[src/rtl/life_gen_scheduler.sv]
// Game-of-Life generation scheduler: paces launches, handshakes with the datapath and commits in
// vblank. Optional compute watchdog is compiled in with `define LIFE_SCHED_TIMEOUT_EN.
module life_gen_scheduler #(
  parameter int unsigned SPEED_W   = 3,
  parameter int unsigned GEN_CNT_W = 16
`ifdef LIFE_SCHED_TIMEOUT_EN
  ,
  parameter int unsigned TIMEOUT   = 4096
`endif
) (
  input  logic                 i_clk,
  input  logic                 i_reset_n,
  input  logic                 i_run,
  input  logic                 i_step_req,
  input  logic                 i_clear_req,
  input  logic [SPEED_W-1:0]   i_speed,
  input  logic                 i_frame_tick,
  input  logic                 i_in_vblank,
  input  logic                 i_gen_done,
  output logic                 o_gen_start,
  output logic                 o_commit,
  output logic                 o_clear,
  output logic                 o_busy,
  output logic [GEN_CNT_W-1:0] o_gen_count,
  output logic                 o_err
);

  // Frame counter must reach 2**(2**SPEED_W - 1) - 1.
  localparam int unsigned FCNT_W = (1 << SPEED_W) - 1;

  typedef enum logic [1:0] {StIdle, StCompute, StWaitVb, StCommit} state_e;

  state_e               r_state;
  logic                 r_step_q;
  logic [FCNT_W-1:0]    r_fcnt;
  logic                 r_gen_start;
  logic                 r_commit;
  logic                 r_clear;
  logic                 r_busy;
  logic [GEN_CNT_W-1:0] r_gen_count;

  logic [FCNT_W-1:0]    w_fcnt_max;
  logic                 w_fcnt_last;
  logic                 w_run_launch;
  logic                 w_step_launch;
  logic                 w_done;
  logic                 w_timeout;

  assign w_fcnt_max    = FCNT_W'((32'd1 << i_speed) - 32'd1);
  assign w_fcnt_last   = (r_fcnt == w_fcnt_max);
  assign w_run_launch  = i_run & i_frame_tick & w_fcnt_last;
  assign w_step_launch = ~i_run & i_step_req & ~r_step_q;
  // A done in the gen_start cycle is too early to belong to this generation.
  assign w_done        = i_gen_done & ~r_gen_start;

  always_ff @(posedge i_clk or negedge i_reset_n) begin
    if (!i_reset_n) begin
      r_state     <= StIdle;
      r_step_q    <= 1'b0;
      r_fcnt      <= '0;
      r_gen_start <= 1'b0;
      r_commit    <= 1'b0;
      r_clear     <= 1'b0;
      r_busy      <= 1'b0;
      r_gen_count <= '0;
    end else begin
      r_step_q    <= i_step_req;
      r_gen_start <= 1'b0;
      r_commit    <= 1'b0;
      r_clear     <= 1'b0;
      if (!i_run) begin
        r_fcnt <= '0;
      end
      unique case (r_state)
        StIdle: begin
          if (i_run && i_frame_tick) begin
            r_fcnt <= w_fcnt_last ? '0 : r_fcnt + FCNT_W'(1);
          end
          if (i_clear_req) begin
            r_clear     <= 1'b1;
            r_gen_count <= '0;
          end else if (w_run_launch || w_step_launch) begin
            r_state     <= StCompute;
            r_gen_start <= 1'b1;
            r_busy      <= 1'b1;
          end
        end
        StCompute: begin
          if (w_done) begin
            if (i_in_vblank) begin
              r_state     <= StCommit;
              r_commit    <= 1'b1;
              r_gen_count <= r_gen_count + GEN_CNT_W'(1);
            end else begin
              r_state <= StWaitVb;
            end
          end else if (w_timeout) begin
            r_state <= StIdle;
            r_busy  <= 1'b0;
          end
        end
        StWaitVb: begin
          if (i_in_vblank) begin
            r_state     <= StCommit;
            r_commit    <= 1'b1;
            r_gen_count <= r_gen_count + GEN_CNT_W'(1);
          end
        end
        StCommit: begin
          r_state <= StIdle;
          r_busy  <= 1'b0;
        end
        default: begin
          r_state <= StIdle;
          r_busy  <= 1'b0;
        end
      endcase
    end
  end

`ifdef LIFE_SCHED_TIMEOUT_EN
  localparam int unsigned TO_W = $clog2(TIMEOUT + 1);

  logic [TO_W-1:0] r_to_cnt;
  logic            r_err;

  assign w_timeout = (r_to_cnt == TO_W'(TIMEOUT - 1));

  always_ff @(posedge i_clk or negedge i_reset_n) begin
    if (!i_reset_n) begin
      r_to_cnt <= '0;
      r_err    <= 1'b0;
    end else begin
      r_to_cnt <= (r_state == StCompute) ? r_to_cnt + TO_W'(1) : '0;
      if ((r_state == StCompute) && !w_done && w_timeout) begin
        r_err <= 1'b1;
      end
    end
  end

  assign o_err = r_err;
`else
  assign w_timeout = 1'b0;
  assign o_err     = 1'b0;
`endif

  assign o_gen_start = r_gen_start;
  assign o_commit    = r_commit;
  assign o_clear     = r_clear;
  assign o_busy      = r_busy;
  assign o_gen_count = r_gen_count;

endmodule

[config.mk]
export PLATFORM = ihp-sg13g2
export DESIGN_NAME = life_gen_scheduler
export DESIGN_NICKNAME = d
export VERILOG_FILES = /design/src/rtl/life_gen_scheduler.sv
export SDC_FILE = /design/constraint.sdc
export NUM_CORES = 1
export LEC_CHECK = 0
export ABC_AREA = 1
export BUFFER_PORTS_ARGS = -buffer_cell sg13g2_buf_2
export CAP_MARGIN = 20
export CORE_MARGIN = 20
export CORE_UTILIZATION = 50
export DETAILED_ROUTE_END_ITERATION = 6
export PLACE_DENSITY_LB_ADDON = 0.15
export SETUP_SLACK_MARGIN = 0.15
export SLEW_MARGIN = 30
export SYNTH_ARGS = -nofsm -noshare
export SYNTH_HDL_FRONTEND = slang
export SYNTH_SLANG_ARGS = --single-unit
[constraint.sdc]
create_clock -name i_clk -period 1.31 [get_ports i_clk]
set_clock_uncertainty 0.05 [all_clocks]
set_input_delay 0 -clock i_clk [delete_from_list [all_inputs] [get_ports i_clk]]
set_output_delay 0 -clock i_clk [all_outputs]
set_load 0.05 [all_outputs]
=== After elaboration in Yosys (flattened, before gate mapping) ===
Cells that the tools add are included.

* Add/subtract/negate cells: 3
* Eq/ne operators: 9
* Shifts and indexed selects: 1
* Mux-type cells: 25
* Bitwise gates (word level): 8
* Reductions and logical operators: 8

{| class="wikitable"
|+ Operators with widths
! operator !! number
|-
| $mux 16 || 3
|-
| $pmux 16 s3 || 1
|-
| $mux 7 || 4
|-
| $add 16x1->16 const B || 1
|-
| $mux 1 || 10
|-
| $ne 2x2->1 const B || 5
|-
| $mux 2 || 4
|-
| $pmux 2 s4 || 1
|-
| $add 7x1->7 const B || 1
|-
| $eq 7x7->1 || 1
|-
| $shl 1x3->7 const A || 1
|-
| $sub 7x1->7 const B || 1
|-
| $reduce_and 3->1 || 2
|-
| $and 1x1->1 || 5
|-
| $eq 2x2->1 const B || 2
|-
| $pmux 1 s2 || 2
|-
| $reduce_and 4->1 || 1
|-
| $not 1->1 || 3
|-
| $reduce_bool 3->1 || 1
|-
| $eq 2x1->1 const B || 1
|-
| $logic_not 2->1 || 1
|-
| $reduce_bool 2->1 || 1
|-
| $logic_and 1x1->1 || 1
|-
| $logic_or 1x1->1 || 1
|}

* Register bits: 30
* Bits of input ports: 11
* Output and inout port bits: 21
* Logic and storage cells: 62

=== Depth between registers and ports, before layout ===
* Word-level depth: 8
* Depth in mapped cells: 12
* Mapped depth without buffers: 12

=== Worst setup path after synthesis ===
Ideal clock, no wire load.

* Path type: reg-to-reg
* From: register r_gen_count[1], in the netlist o_gen_count[1]
* To: register r_gen_count[15], in the netlist o_gen_count[15]
* Library setup time: 0.119 ns
* Arrival time: 1.336 ns
* Required time: 1.141 ns
* Setup slack: -0.196 ns
* Stages on the path, launching flop included: 10
* Path buffers: 0
* Clock period less this slack: 1.506 ns
* Cell sequence: dfrbpq_1 -> nand2_2 -> nor3_2 -> nand4_1 -> nor3_2 -> nand4_1 -> nor3_2 -> nand2_2 -> nand2b_2 -> nor2b_2

* Word-level cells in the longest chain between the ends: 4

{| class="wikitable"
|+ RTL lines
! element !! line !! RTL
|-
| start, declared || 40 || <nowiki>logic [GEN_CNT_W-1:0] r_gen_count;</nowiki>
|-
| start signal, assigned || 93 || <nowiki>r_gen_count <= r_gen_count + GEN_CNT_W'(1);</nowiki>
|-
| start signal, assigned || 106 || <nowiki>r_gen_count <= r_gen_count + GEN_CNT_W'(1);</nowiki>
|-
| $add 16x1->16 * || 93, 106 ||
|-
| $mux 16 * || 90, 103 ||
|-
| $mux 16 || 89 || <nowiki>if (w_done) begin</nowiki>
|-
| $pmux 16 s3 * || 74 || <nowiki>unique case (r_state)</nowiki>
|}

Every way passes the cells marked *; elsewhere a longest branch is shown, timed or not. The select of a mux whose other input is x is not followed.
A chain may end at the register's enable or synchronous reset.

=== Final worst setup path ===
* From: register r_gen_count[1], in the netlist o_gen_count[1]
* To: register r_gen_count[11], in the netlist o_gen_count[11]

Same word-level chain as after synthesis.

==> qor.yml <==
cts_root_buf: "buf_4"
violations: "setup timing"
critPathArrivalTime_ns: 1.44
die_h_um: 115
critPathMaxFanout: 2
avgSynthCellArea_sq_um: 14.8
nFillCells: 270
max-slew-margin-rel: 0.909
grt_setup_unrepaired: "yes"
timing.final.crit_period_ns: 1.40
worst_pin_slew_ns: 0.228
antenna_found_initial: 0
hpwl_um: 4130
internal_power_mw: 2.07
netlist_area_sq_um: 2800
grt_pass1_vias: 1468
max_clock_freq_mhz: 716
avgViaCountPerCell: 5.40
critical_path.startpoint_type: "register"
synth-seq-area-share: 0.526
finalSetupViolations: 7
drt-total-wl_um: 5730
drc: 0
p_comb_frac: 0.310
power_mw: 2.96
cts_made_buffers: 9
pwr-share-clk: 0.179
multiInputGateArea_sq_um: 1200
seq_power_share: 0.511
path_clk_slew_ns: 0.04
power.share.switching: 0.299
dpl_cell_area_sq_um: 3240
synth_cells: 189
place_congestion: 0.505
insertion_delay_ns: 0.22
rr_endpoint: "o_gen_count[11]$_DFFE_PN0P_"
fin_area_sq_um: 3770
ant_nets: 0
path_class: "reg2reg"
synth.mux.area_fraction: 0
cp-end-kind: "register"
synth_top_area_frac: 0.526
htree_num_levels: 3
synth_comb_area_leader: "simple AND/OR/NAND/NOR gates"
synth_ff_type: "dfrbpq_1"
synth_cell_type_count: 25
fin_nets: 285
outcome: "finished with violations"
slew_violations: 0
p_per_area_nw_per_um2: 785
drv_fanout: 0
grt_max_degree: 9
io_pins: 32
cpMaxStageDelayCell: "dfrbpq_2"
crit_chain: "nand2_2 > nor3_2 > nand4_1 > nor3_2 > nand4_1 > buf_2 > buf_1 > buf_1 > inv_2 > nor2_2 > nor3_2"
min_delay_path_depth: 4
peakVddDrop_mv: 8.37
clkSinkCount: 30
drive_gt1_frac: 0.344
synth_area_leaders: "dfrbpq_1 (53%), nor2_1 (7.0%), nand2_1 (6.7%), inv_1 (5.6%), nor3_1 (4.5%)"
layout.area.seq_sq_um: 1480
p_sw_uw: 883
cts_tree: "built"
fin_crit_sh: 1.07
layout_setup_ws_ns: -0.0858
hold_violations: 0
overflow: 0
rows: 19
synth_seq_cells: 30
syn2layout_area_growth_pct: 34.8
reg2reg_slack_ns: -0.09
crit_required_ns: 1.35
hold_slack_ns: 0.0325
via_count: 1506
drt_iter0_drc: 71
grt_pass1_wl_um: 8650
start_util: 0.523
yosys.area_share.simple: 0.292
antenna_cells: 0
synth-xor-area-share: 0.0208
ff2ff_path_depth: 11
hp-start: "i_gen_done"
taps: 0
wl_per_cell_um: 20.5
syn_nets: 200
regToRegStartpoint: "o_gen_count[1]$_DFFE_PN0P_"
dieArea_sq_um: 13200
critPathMaxStageDelay_ns: 0.19
coreArea_sq_um: 5340
grtUsageTotal: 0.0612
path_common_cell: "nor3_2"
clk_path_buf_depth: 2
hold_path_end: "r_state[1]$_DFFE_PN0P_"
yosys.area.top_type: "dfrbpq_1"
synth_compound_area_frac: 0.0882
leakagePower_nw: 121
numPortBuffers: 30
first_pass_iters: 4
yosysWarnings: 1
die_x_um: 115
maxCapViolCount: 0
min_path_type: "in2reg"
## worst max path at each step
stage / from / slack [ns] / end
6_report: o_gen_count[1]$_DFFE_PN0P_ / -0.09 / o_gen_count[11]$_DFFE_PN0P_
5_1_grt: o_gen_count[0]$_DFFE_PN0P_ / -0.15 / o_gen_count[11]$_DFFE_PN0P_
4_1_cts: o_gen_count[1]$_DFFE_PN0P_ / -0.02 / o_gen_count[13]$_DFFE_PN0P_
3_5_place_dp: o_gen_count[1]$_DFFE_PN0P_ / -0.06 / o_gen_count[14]$_DFFE_PN0P_
3_3_place_gp: o_gen_count[1]$_DFFE_PN0P_ / 0.03 / o_gen_count[14]$_DFFE_PN0P_
2_1_floorplan: o_gen_count[1]$_DFFE_PN0P_ / -0.1 / o_gen_count[15]$_DFFE_PN0P_
## cell type report
cell class,count,area share
multi-input combinational,124,0.319
tie,1,0.00193
sequential,30,0.393
inverter,32,0.0549
timing repair buffer,76,0.184
clock buffer,14,0.0443
clock inverter,2,0.00289
## sequential cells by signal (all words and copies together), names as in the netlist
name         cells
o_busy           1
r_state          2
r_fcnt           7
o_gen_count     16
o_gen_start      1
o_commit         1
o_clear          1
r_step_q         1
## cells by family (layout without fill, tap and decap cells)
kind of cell | count (synthesis) | in the layout
buffers and inverters | 34 | 124
DFF | 30 | 30
and+or+nand+nor | 94 | 94
AOI/OAI and AO/OA | 26 | 26
xor gates and xnor gates | 4 | 4
other | 1 | 1
## cell usage in the layout, fill, tap and decap left out
master,n
nor2b_1,1
a21oi_1,8
and2_1,2
nor3_2,6
dlygate4sd3_1,4
buf_2,36
buf_8,2
nand2b_2,1
nor3_1,11
tielo,1
nor2_1,19
dfrbpq_2,7
nand3b_1,2
buf_1,38
buf_4,10
nand3_1,5
dfrbpq_1,23
inv_4,4
xnor2_1,4
nand2_2,9
nand2_1,21
nor2_2,11
a22oi_1,1
nand4_1,5
inv_1,24
a21oi_2,3
nor2b_2,1
a21o_1,1
o21ai_1,13
inv_2,6
## layer usage
| layer | wire, um | vias to the layer above | share of wire | global-route usage |
|---|---|---|---|---|
| Metal1 | - | 804 | - | - |
| Metal2 | 3340 | 660 | 0.58 | 0.165 |
| Metal3 | 2220 | 42 | 0.39 | 0.0893 |
| Metal4 | 172 | 0 | 0.030 | 0 |
| Metal5 | 0 | - | 0 | 0 |
## power groups by stage
| stage | Sequential, mW | Combinational (mW) | Clock [mW] |
|---|---|---|---|
| after floorplan | 1.68 | 0.376 | 0 |
| after global placement | 1.52 | 0.785 | 0 |
| after detailed placement | 1.52 | 0.810 | 0 |
| after CTS | 1.51 | 0.853 | 0.539 |
| after global routing | 1.52 | 1.01 | 0.589 |
| final | 1.51 | 0.916 | 0.530 |
## synthesized netlist by cell type (all sizes together) (4+ instances only)
| cell type | instances |
|---|---|
| o21ai | 13 |
| nand2 | 30 |
| nand3 | 5 |
| nor2 | 30 |
| xnor2 | 4 |
| nor3 | 17 |
| nand4 | 5 |
| a21oi | 11 |
| dfrbpq | 30 |
| inv | 32 |
## per-stage QoR
| step | util | cells | setup TNS, ns | setup WS (ns) |
|---|---|---|---|---|
| global route | 0.705 | 279 | -0.952 | -0.149 |
| global placement | 0.606 | 241 | 0 | 0.0287 |
| CTS | 0.679 | 274 | -0.0471 | -0.0219 |
| floorplan | - | 189 | -0.266 | -0.0984 |
| finish | 0.705 | 279 | -0.408 | -0.0858 |
| detailed placement | 0.606 | 241 | -0.217 | -0.0607 |
## what timing repair did
item,CTS,global route
hold buffers,4,0
cloned,0,0
gates resized for setup,14,28
setup buffers,13,5
pin swaps,4,9
hold endpoints to repair,6,0
setup endpoints to repair,14,23
## worst max-delay path: cells and delay by family, from the launching register on
family | cells | cell delay [ns]
buffers and inverters | 4 | 0.29
AND/OR/NAND/NOR | 7 | 0.75
flip-flops | 1 | 0.19
(Power assumes the default switching activity.)
